File: config.mk
export PLATFORM = asap7
export DESIGN_NAME = reset_seq
export DESIGN_NICKNAME = d
export VERILOG_FILES = /design/src/rtl/reset_seq_pkg.sv /design/src/rtl/reset_seq_debounce.sv /design/src/rtl/reset_seq.sv
export SDC_FILE = /design/constraint.sdc
export NUM_CORES = 1
export LEC_CHECK = 0
export BUFFER_PORTS_ARGS = -buffer_cell BUFx2_ASAP7_75t_R
export CAP_MARGIN = 20
export CORE_ASPECT_RATIO = 0.7
export CORE_MARGIN = 1
export CORE_UTILIZATION = 61
export CORNER = BC
export DETAILED_ROUTE_END_ITERATION = 16
export PLACE_DENSITY = 0.92
export SLEW_MARGIN = 10
export SYNTH_ARGS = -nofsm -noshare
export SYNTH_HDL_FRONTEND = slang
export SYNTH_HIERARCHICAL = 1
export SYNTH_MINIMUM_KEEP_SIZE = 0
export SYNTH_SLANG_ARGS = --single-unit
File: constraint.sdc
# times in ps, capacitances in fF
create_clock -name clk -period 285 [get_ports clk]
set_input_delay 71.25 -clock clk [delete_from_list [all_inputs] [get_ports clk]]
set_output_delay 71.25 -clock clk [all_outputs]
set_load 10 [all_outputs]
File: src/rtl/reset_seq_pkg.sv
// Shared types for the reset sequencer: FSM states, reset cause codes
// and a saturating counter helper.
package reset_seq_pkg;

    typedef enum logic [1:0] {
        HOLD    = 2'd0,
        RUN     = 2'd1,
        WAITREL = 2'd2
    } state_t;

    typedef logic [1:0] cause_t;

    localparam cause_t CAUSE_POR = 2'b00;
    localparam cause_t CAUSE_BTN = 2'b01;
    localparam cause_t CAUSE_SW  = 2'b10;
    localparam cause_t CAUSE_WDT = 2'b11;

    function automatic logic [7:0] sat_inc8(input logic [7:0] v);
        return (v == 8'hFF) ? v : v + 8'd1;
    endfunction

endpackage

File: src/rtl/reset_seq_debounce.sv
// Board reset button synchroniser and debouncer; emits single-cycle
// press/release pulses on the cycle the debounced level flips.
module reset_seq_debounce
    import reset_seq_pkg::*;
#(
    parameter int DEBOUNCE_CYCLES = 1000000,
    parameter int CNT_W           = 24
) (
    input  logic clk,
    input  logic nres,
    input  logic btn_resn,
    output logic btn_press,
    output logic btn_release
);

    logic             sync1;
    logic             sync2;
    logic             db_state;
    logic [CNT_W-1:0] db_cnt;
    logic             db_flip;

    // Flip is combinational so the FSM acts on the same edge as the toggle.
    assign db_flip = (sync2 != db_state) &&
                     (db_cnt == CNT_W'(DEBOUNCE_CYCLES - 1));

    assign btn_press   = db_flip & db_state;
    assign btn_release = db_flip & ~db_state;

    always_ff @(posedge clk or negedge nres) begin
        if (!nres) begin
            sync1    <= 1'b1;
            sync2    <= 1'b1;
            db_state <= 1'b1;
            db_cnt   <= '0;
        end else begin
            sync1 <= btn_resn;
            sync2 <= sync1;
            if (sync2 == db_state) begin
                db_cnt <= '0;
            end else if (db_flip) begin
                db_state <= ~db_state;
                db_cnt   <= '0;
            end else begin
                db_cnt <= db_cnt + 1'b1;
            end
        end
    end

endmodule

File: src/rtl/reset_seq.sv
// Reset sequencer for the Propeller core: POR stretch, button, software
// reboot and watchdog (watchdog only when RESET_SEQ_WDT_EN is defined).
module reset_seq
    import reset_seq_pkg::*;
#(
    parameter int HOLD_CYCLES     = 16,
    parameter int DEBOUNCE_CYCLES = 1000000,
    parameter int CNT_W           = 24,
    parameter int WDT_CYCLES      = 16777215
) (
    input  logic       clk,
    input  logic       nres,
    input  logic       btn_resn,
    input  logic       cfg_reboot,
    input  logic       wdt_kick,
    output logic       core_nres,
    output logic [1:0] rst_cause,
    output logic [7:0] rst_count
);

    state_t           state;
    state_t           state_n;
    logic [CNT_W-1:0] hold_cnt;
    logic [CNT_W-1:0] hold_cnt_n;
    cause_t           cause_n;
    logic [7:0]       count_n;
    logic             cfg_q;
    logic             cfg_rise;
    logic             btn_press;
    logic             btn_release;
    logic             wdt_timeout;

    reset_seq_debounce #(
        .DEBOUNCE_CYCLES(DEBOUNCE_CYCLES),
        .CNT_W          (CNT_W)
    ) u_debounce (
        .clk        (clk),
        .nres       (nres),
        .btn_resn   (btn_resn),
        .btn_press  (btn_press),
        .btn_release(btn_release)
    );

    assign cfg_rise = cfg_reboot & ~cfg_q;

`ifdef RESET_SEQ_WDT_EN
    logic             wdt_armed;
    logic             wdt_armed_n;
    logic [CNT_W-1:0] wdt_cnt;
    logic [CNT_W-1:0] wdt_cnt_n;

    assign wdt_timeout = wdt_armed && !wdt_kick &&
                         (wdt_cnt == CNT_W'(WDT_CYCLES - 1));

    always_comb begin
        wdt_armed_n = 1'b0;
        wdt_cnt_n   = '0;
        if (state == RUN) begin
            if (wdt_kick) begin
                wdt_armed_n = 1'b1;
            end else if (wdt_armed) begin
                wdt_armed_n = 1'b1;
                wdt_cnt_n   = wdt_cnt + 1'b1;
            end
        end
    end

    always_ff @(posedge clk or negedge nres) begin
        if (!nres) begin
            wdt_armed <= 1'b0;
            wdt_cnt   <= '0;
        end else begin
            wdt_armed <= wdt_armed_n;
            wdt_cnt   <= wdt_cnt_n;
        end
    end
`else
    logic unused_wdt;

    assign wdt_timeout = 1'b0;
    assign unused_wdt  = wdt_kick & (WDT_CYCLES != 0);
`endif

    always_comb begin
        state_n    = state;
        hold_cnt_n = hold_cnt;
        cause_n    = rst_cause;
        count_n    = rst_count;
        unique case (state)
            HOLD: begin
                if (btn_press) begin
                    state_n    = WAITREL;
                    hold_cnt_n = '0;
                    cause_n    = CAUSE_BTN;
                    count_n    = sat_inc8(rst_count);
                end else if (hold_cnt == CNT_W'(HOLD_CYCLES - 1)) begin
                    state_n    = RUN;
                    hold_cnt_n = '0;
                end else begin
                    hold_cnt_n = hold_cnt + 1'b1;
                end
            end
            RUN: begin
                hold_cnt_n = '0;
                if (btn_press) begin
                    state_n = WAITREL;
                    cause_n = CAUSE_BTN;
                    count_n = sat_inc8(rst_count);
                end else if (cfg_rise) begin
                    state_n = HOLD;
                    cause_n = CAUSE_SW;
                    count_n = sat_inc8(rst_count);
                end else if (wdt_timeout) begin
                    state_n = HOLD;
                    cause_n = CAUSE_WDT;
                    count_n = sat_inc8(rst_count);
                end
            end
            WAITREL: begin
                hold_cnt_n = '0;
                if (btn_release) begin
                    state_n = HOLD;
                end
            end
            default: begin
                state_n    = HOLD;
                hold_cnt_n = '0;
            end
        endcase
    end

    always_ff @(posedge clk or negedge nres) begin
        if (!nres) begin
            state     <= HOLD;
            hold_cnt  <= '0;
            core_nres <= 1'b0;
            rst_cause <= CAUSE_POR;
            rst_count <= 8'd0;
            cfg_q     <= 1'b0;
        end else begin
            state     <= state_n;
            hold_cnt  <= hold_cnt_n;
            core_nres <= (state_n == RUN);
            rst_cause <= cause_n;
            rst_count <= count_n;
            cfg_q     <= cfg_reboot;
        end
    end

endmodule

Yosys cells after proc, flatten, opt, wreduce, memory -nomap -nowiden
Cells that the tools add are included.
Word-level totals
  flip-flop bits (word level): 65
  output and inout port bits: 11
  logic and storage cells: 54
Operators by class
  add/subtract/negate cells: 3
  equal/unequal tests: 10
  multiplexer cells: 20
  bitwise operators: 6
  reduce and logical (&&, ||, !) cells: 5
Operators by type and width (number)
  $mux 24: 5
  $add 24x1->24 const B: 2
  $mux 8: 4
  $eq 24x20->1 const B: 1
  $eq 24x4->1 const B: 1
  $mux 2: 8
  $pmux 8 s2: 1
  $add 8x1->8 const B: 1
  $eq 8x8->1 const B: 1
  $pmux 2 s3: 1
  $eq 2x1->1 const B: 2
  $pmux 2 s2: 1
  $and 1x1->1: 3
  $ne 3x3->1 const B: 1
  $not 1->1: 3
  $reduce_and 3->1: 1
  $eq 2x2->1 const B: 1
  $logic_not 2->1: 1
  $ne 2x2->1 const B: 1
  $reduce_and 2->1: 1
  $reduce_bool 2->1: 1
  $eq 1x1->1: 1
  $logic_and 1x1->1: 1
  $ne 1x1->1: 1

Depth between registers and ports, before layout
Gate-level depths: netlist of the first run.
  depth after elaboration: 6
  depth in mapped cells: 9
  depth with buffers taken out: 8

Modules after synthesis
Netlist of the first run, hierarchy kept.
By module, submodules not included
  reset_seq: instances 1, cells an instance 187, area each 28.650 um^2
  reset_seq_debounce: instances 1, cells an instance 119, area each 19.246 um^2

Worst setup path after synthesis of the first run
Ideal clock, no wire load.
  path type: reg-to-reg
  start point: register u_debounce.db_cnt[7]
  end point: register rst_count[3]
  setup time: 14.7 ps
  arrival time: 255.7 ps
  data required time: 270.3 ps
  path slack: 14.6 ps
  stages on the path, launching flop included: 8
  clock period less this slack: 270.4 ps
  path through: DFFASRHQNx1 > AND4x1 > AND5x1 > AND5x1 > AND3x1 > AO21x1 > AND5x1 > XNOR2x2
On the way
  longest elaborated chain between the ends: 5
  elaborated cells on any way between the ends: 8
  those cells by class: eq/ne: 3; mux: 2; bitwise: 1; reduce/logical: 2
RTL lines
  from (decl): RTL line reset_seq_debounce.sv:19  | logic [CNT_W-1:0] db_cnt;
  from (signal assigned): RTL line reset_seq_debounce.sv:44  | db_cnt <= db_cnt + 1'b1;
  $eq 24x20->1 (*): RTL line reset_seq_debounce.sv:24  | (db_cnt == CNT_W'(DEBOUNCE_CYCLES - 1));
  $logic_and 1x1->1 (*): RTL line reset_seq_debounce.sv:23  | assign db_flip = (sync2 != db_state) &&
  $and 1x1->1 (*): RTL line reset_seq_debounce.sv:26  | assign btn_press = db_flip & db_state;
  via btn_press: RTL line reset_seq.sv:29  | logic btn_press;
  $ne 3x3->1 (no source line), or another cell as far along
  $reduce_and 3->1 (no source line) or $pmux 8 s2 (tied branches)
  to (signal assigned): RTL line reset_seq.sv:145  | rst_count <= count_n;
  to (decl): RTL line reset_seq.sv:18  | output logic [7:0] rst_count
The timed path passes the listed nets; every way through them passes the cells marked *.
A chain may end at the register's enable or synchronous reset.

Worst setup path after layout of the first run
  start point: register u_debounce.db_cnt[2]
  end point: register rst_count[3]
Same word-level chain as after synthesis.

==> results of run 1 <==
-- through the flow --
stage	hold slack [ps]	setup slack (ps)	instances	cell area (sq um)
4_1_cts	21.91	10.54	451	54.79
3_3_place_gp	33.25	16.44	435	53.10
2_1_floorplan	30.83	14.57	368	50.61
3_5_place_dp	33.36	13.61	435	53.10
5_1_grt	19.54	4.066	451	54.79
6_report	23.54	7.624	451	54.79
-- Yosys cell counts --
master / number
OR3x1: 19
AND3x2: 5
AO22x1: 1
OA211x2: 7
BUFx3: 2
OR5x1: 10
AND2x2: 13
BUFx2: 7
DFFASRHQNx1: 64
XNOR2x2: 6
NOR2x1: 8
AO21x1: 4
OR3x2: 2
OR4x1: 15
XOR2x2: 8
OR2x2: 4
AOI21x1: 4
AOI22x1: 2
NOR3x1: 1
NAND2x1: 19
AND3x1: 31
AND5x1: 3
AND4x1: 12
OR2x4: 1
OR4x2: 1
TIEHIx1: 2
OA21x2: 3
BUFx6f: 3
INVx1: 26
OR3x4: 3
AO31x2: 3
OAI21x1: 17
-- worst max-delay path: cells and delay by family, from the launching register on --
kind | cells | cell delay (ps)
xor+xnor | 1 | 22
flops | 1 | 52
compound gates | 1 | 30
simple gates | 5 | 160
-- cell families (layout without fill, tap and decap cells) --
family,after synthesis,in the layout,synth area share
simple gates,147,147,0.2922
other cells,2,64,0.001826
compound gates,41,41,0.1053
flops,64,64,0.5065
buf+inv,38,67,0.04718
xor+xnor,14,14,0.04688
-- power by group --
group / switching [W] / internal [W]
Clock: 0.000115 / 0.000131
Sequential: 0.0000486 / 0.000266
Combinational: 0.000151 / 0.0000973
-- sequential cells by signal, summed over array words and instances, names as in the netlist --
register,count
core_nres,1
u_debounce/sync1,1
u_debounce/db_state,1
state,1
u_debounce/sync2,1
cfg_q,1
rst_cause,2
rst_count,8
u_debounce/db_cnt,24
hold_cnt,24
-- area by class of cell --
cell class,count,area share
tie,64,0.05109
clock buffer,15,0.02954
multi-input combinational,202,0.3885
timing repair buffer,25,0.03725
tap,54,0.02874
sequential,64,0.4428
inverter,26,0.02076
clock inverter,1,0.001330
-- worst paths after layout --
path	startpoint	to	slack [ps]	cells past startpoint
max in group asynchronous	nres	state[1]$_DFF_PN0_	176	2
min in group asynchronous	nres	hold_cnt[6]$_DFF_PN0_	45	1
min reg2reg	u_debounce/sync1$_DFF_PN1_	u_debounce/sync2$_DFF_PN1_	32	1
min	btn_resn	u_debounce/sync1$_DFF_PN1_	24	1
max reg2reg	u_debounce/db_cnt[2]$_DFF_PN0_	rst_count[3]$_DFFE_PN0P_	8	7
max	u_debounce/db_cnt[2]$_DFF_PN0_	rst_count[3]$_DFFE_PN0P_	8	7
-- layer usage --
layer  vias up  wire length, um  global-route usage
M3         230              390              0.1675
M4          15               81             0.02514
M6           0                0                   0
M5           0               14             0.02354
M7           -                0                   0
M2        1888              291              0.1969
M1        1199                -                   -
==> impl_results.md, run 1 <==
* CP Class: flip-flop to flip-flop
* Clk Latency, worst-skew pair at roughly 45 ps
* Initial DRT Pass Iterations at 3
* Post-Synthesis Cells at 306
* Total gr overflow at 0
* Pwr/cell area at 14760 nW/um^2
* Final setup vio count at 0
* Max Fclk at roughly 3.6 GHz
* Cts repair resizes at 0
* Die width at 12.59 um
* Peak VDD IR at 0.009505 V
* Footprint of the multi-input gates at 21.29 sq um
* Seq/Total Area, Yosys at 0.5065
* Die H at 9.413 um
* RSZ-0062 raised after global routing: false
* Commonest non-fill, non-tap cells in the layout: 64 x DFFASRHQNx1, 64 x TIEHIx1, 31 x AND3x1, 26 x INVx1, 25 x BUFx2
* CP peak stage delay at 52 ps
* Core Box Area at 76.76 sq um
* Status: complete, no violations
* Top post-synthesis cells by area: DFFASRHQNx1 51%, AND3x1 5.7%, OAI21x1 4.1%
* Reg clk slew, reported paths at ~22 ps
* Critical Path RT at 317 ps
* Final total power at 0.0008089 W
* Cell with the largest stage delay on the worst path: DFFASRHQNx1
* YS warnings at 33
* CTS tree: built
* Final hold viol count at 0
* Die ar. at 118.5 sq um
* CP cell instances: OR5x1 -> NOR2x1 -> AND5x1 -> AND3x1 -> AO21x1 -> AND5x1 -> XNOR2x2
* Routed vias/inst at 7.388
* Startpoint types: flip-flop
* P_leak at 26.06 nW
* Antenna-violating nets left at 0
* Synth top area share at 0.5065
* Vias in the first global route at 2959
* Drc violations at 0
* Fin crit share at 0.9732
* Initial Utilization at 0.6239
* Maxcap violations at 0
* Sequential cell area at 24.26 sq um
* Most used cell, CP: AND5x1
* Normalized max-slew margin at 0.5857
* Global placement routability congestion at roughly 0.57
* Cts hold-fix bufs at 0
* Final slew viol count at 0
* Area grow syn2layout at 14.40%
* Min Tclk post-route at 277.4 ps
* Layout Nets at 397
* Clk_skew at 3.868 ps
* Initial detailed-routing violation count at between 100 and 150
* Final wirelength at 778 um
* Row Count at 27
* Clock sinks at 64
* Largest net degree at the start of global routing at 38
* Setup TNS Final at 0 ps
* Clk Tree Root Cell: BUFx2
* Arr. time, crit path at slightly above 300 ps
* Final core area utilization at 0.7138
* Synthesized area at 47.90 sq um
* Hold Path Class: primary input to flip-flop
* Biggest area consumer among synthesized cells: DFFASRHQNx1
* Via Count at roughly 3.3k
* CP endpoint kind: flip-flop
* Share of layout cells above drive strength 1 at 0.2443
* Filler cells at 355
* Worst Path Max Fanout at 7
* Mapped Avg Cell Area at between 0.15 and 0.2 sq um
* DPL Wire Length at 569.3 um
* Yosys reg bits at 64
* IO Count at 16
* Worst-Margin Slew at ~130 ps
* Max Root-Sink Buffers at 2
* WL/cell at 1.725 um
* First-pass GRT wire length at about 1.3 mm
* N_diodes at 0
* Setup bufs post-CTS at 0
* Port Buffers at 14
* Number of CTS-inserted buffers at 9
* Post-synth cell types at 32
* H-tree depth at 3
* GR Util All Layers at 0.08438
No activity file was read; power rests on OpenSTA's default activity.
==> inputs of run 2 (changes only) <==
--- a/config.mk
+++ b/config.mk
@@ -9,10 +9,10 @@
 export CAP_MARGIN = 20
 export CORE_ASPECT_RATIO = 0.7
 export CORE_MARGIN = 1
-export CORE_UTILIZATION = 61
+export CORE_UTILIZATION = 32
 export CORNER = BC
 export DETAILED_ROUTE_END_ITERATION = 16
-export PLACE_DENSITY = 0.92
+export PLACE_DENSITY = 0.6
 export SLEW_MARGIN = 10
 export SYNTH_ARGS = -nofsm -noshare
 export SYNTH_HDL_FRONTEND = slang
==> impl_results.md, run 2 (synthesis gave the netlist of run 1 again) <==
* Initial detailed-routing violation count at 74 (was 113)
* Worst-Margin Slew at 118.1 ps (was 132.6 ps)
* Startpoint types: flip-flop (unchanged)
* Layout Nets at 398 (was 397)
* Normalized max-slew margin at 0.6308 (was 0.5857)
* P_leak at 26.08 nW (was 26.06 nW)
* Global placement routability congestion at 0.5189 (was 0.5687)
* Peak VDD IR at 0.005152 V (was 0.009505 V)
* Drc violations at 0 (unchanged)
* Arr. time, crit path at 300 ps (was 309 ps)
* Cell with the largest stage delay on the worst path: DFFASRHQNx1 (unchanged)
* Critical Path RT at 319 ps (was 317 ps)
* Worst Path Max Fanout at 7 (unchanged)
* Min Tclk post-route at 266.4 ps (was 277.4 ps)
* Cts hold-fix bufs at 0 (unchanged)
* Cts repair resizes at 0 (unchanged)
* Largest net degree at the start of global routing at 31 (was 38)
* Routed vias/inst at 6.762 (was 7.388)
* Commonest non-fill, non-tap cells in the layout: 64 x DFFASRHQNx1, 64 x TIEHIx1, 31 x AND3x1, 26 x INVx1 (was 64 x DFFASRHQNx1, 64 x TIEHIx1, 31 x AND3x1, 26 x INVx1, 25 x BUFx2)
* Final setup vio count at 0 (unchanged)
* Share of layout cells above drive strength 1 at 0.2443 (unchanged)
* Hold wc startpoint: btn_resn (unchanged)
* GR Util All Layers at 0.05173 (was 0.08438)
* Antenna-violating nets left at 0 (unchanged)
* Initial DRT Pass Iterations at 4 (was 3)
* Clk Tree Root Cell: BUFx4 (was BUFx2)
* WL/cell at 1.771 um (was 1.725 um)
* Worst setup margin at 18.64 ps (was 7.624 ps)
* Clock sinks at 64 (unchanged)
* Core Box Area at 145.7 sq um (was 76.76 sq um)
* Hold Path Sink: u_debounce/sync1$_DFF_PN1_ (unchanged)
* Final wirelength at 834 um (was 778 um)
* Hold Path Class: primary input to flip-flop (unchanged)
* Most used cell, CP: AND5x1 (unchanged)
* First-pass GRT wire length at 1.360 mm (was 1.320 mm)
* Area grow syn2layout at 15.74% (was 14.40%)
* Reg2reg start: u_debounce/db_cnt[6]$_DFF_PN0_ (was u_debounce/db_cnt[2]$_DFF_PN0_)
* N_diodes at 0 (unchanged)
* Max Root-Sink Buffers at 2 (unchanged)
* R2R Path End: rst_count[3]$_DFFE_PN0P_ (unchanged)
* Final slew viol count at 0 (unchanged)
* Clk_skew at 3.676 ps (was 3.868 ps)
* Final hold viol count at 0 (unchanged)
* Die width at 16.62 um (was 12.59 um)
* Reg clk slew, reported paths at 16 ps (was 22 ps)
* Total gr overflow at 0 (unchanged)
* Clk Latency, worst-skew pair at 47 ps (was 45 ps)
* Setup bufs post-CTS at 0 (unchanged)
* Fin crit share at 0.9346 (was 0.9732)
* CP Class: flip-flop to flip-flop (unchanged)
* Vias in the first global route at 2848 (was 2959)
* Maxcap violations at 0 (unchanged)
* Initial Utilization at 0.3288 (was 0.6239)
* Via Count at 3185 (was 3332)
* CP endpoint kind: flip-flop (unchanged)
* Setup TNS Final at 0 ps (unchanged)
* RSZ-0062 raised after global routing: false (unchanged)
* DP Worst Slack at 21.65 ps (was 13.61 ps)
* Setup slack, reg-to-reg at 19 ps (was 8 ps)
* Die ar. at 203.4 sq um (was 118.5 sq um)
* CP cell instances: AND4x1 -> AND5x1 -> AND5x1 -> AND3x1 -> AO21x1 -> AND5x1 -> XNOR2x2 (was OR5x1 -> NOR2x1 -> AND5x1 -> AND3x1 -> AO21x1 -> AND5x1 -> XNOR2x2)
* IO Count at 16 (unchanged)
* Max Fclk at 3.754 GHz (was 3.605 GHz)
* Port Buffers at 14 (unchanged)
* Worst Reg-to-Reg Cells at 7 (unchanged)
* Pwr/cell area at 14740 nW/um^2 (was 14760 nW/um^2)
* Number of CTS-inserted buffers at 9 (unchanged)
* Largest regs: hold_cnt x24, u_debounce/db_cnt x24, rst_count x8 (unchanged)
* DPL Wire Length at 601.1 um (was 569.3 um)
* Hold path cells at 1 (unchanged)
* H-tree depth at 3 (unchanged)
* Die H at 12.24 um (was 9.413 um)
* Crit path from: u_debounce/db_cnt[6]$_DFF_PN0_ (was u_debounce/db_cnt[2]$_DFF_PN0_)
* Row Count at 37 (was 27)
* CP peak stage delay at 51 ps (was 52 ps)
* CTS tree: built (unchanged)
* Status: complete, no violations (unchanged)
## run 2: cell count changes in the layout (fill, tap and decap cells not counted), sizes merged
| cell | before | now |
|---|---|---|
| INV | 27 | 28 |
| BUF | 40 | 39 |
## run 2: stage by stage
step	utilization	hold slack [ps]	cells	power, W	cell area (sq um)
2_1_floorplan	-	30.83	368	0.0005194	50.61
3_3_place_gp	0.3688	31.53	456	0.0005643	53.71
3_5_place_dp	0.3688	31.22	456	0.0005664	53.71
4_1_cts	0.3806	22.64	471	0.0008224	55.43
5_1_grt	0.3806	19.42	471	0.0008446	55.43
6_report	0.3806	23.06	471	0.0008170	55.43
## run 2: metal layers
layer  track usage  vias up  wire, um
M1               -     1200         -
M2          0.1316     1844       389
M3         0.09136      125       377
M4         0.02062       16        55
M5         0.01141        0        11
M6               0        0         0
M7               0        -         0
## run 2: worst max-delay path by stage
stage                                           to
after floorplan           rst_count[3]$_DFFE_PN0P_
after global placement    rst_count[3]$_DFFE_PN0P_
after CTS                 rst_count[3]$_DFFE_PN0P_
after global routing      rst_count[3]$_DFFE_PN0P_
after detailed placement  rst_count[3]$_DFFE_PN0P_
final                     rst_count[3]$_DFFE_PN0P_
## run 2: critical path, delay by kind of cell (launching register included)
| kind | cells | cell delay (ps) |
|---|---|---|
| xor gates and xnor gates | 1 | 22 |
| AOI/OAI and AO/OA | 1 | 28 |
| and+or+nand+nor | 5 | 149 |
| DFF | 1 | 51 |
## run 2: cell type report
class | count | area (sq um)
Tie cell | 64 | 2.799
Sequential cell | 64 | 24.26
Tap cell | 74 | 2.158
Clock buffer | 13 | 1.575
Timing Repair Buffer | 26 | 2.070
Fill cell | 709 | 90.22
Clock inverter | 2 | 0.1458
Inverter | 26 | 1.137
Multi-Input combinational cell | 202 | 21.29
## run 2: power breakdown
part | switching [W] | total, W | leakage (nW) | internal [W]
sequential | 0.0000488 | 0.000316 | 6.67 | 0.000267
clock | 0.000119 | 0.000257 | 1.36 | 0.000138
combinational | 0.000150 | 0.000244 | 18.1 | 0.0000947
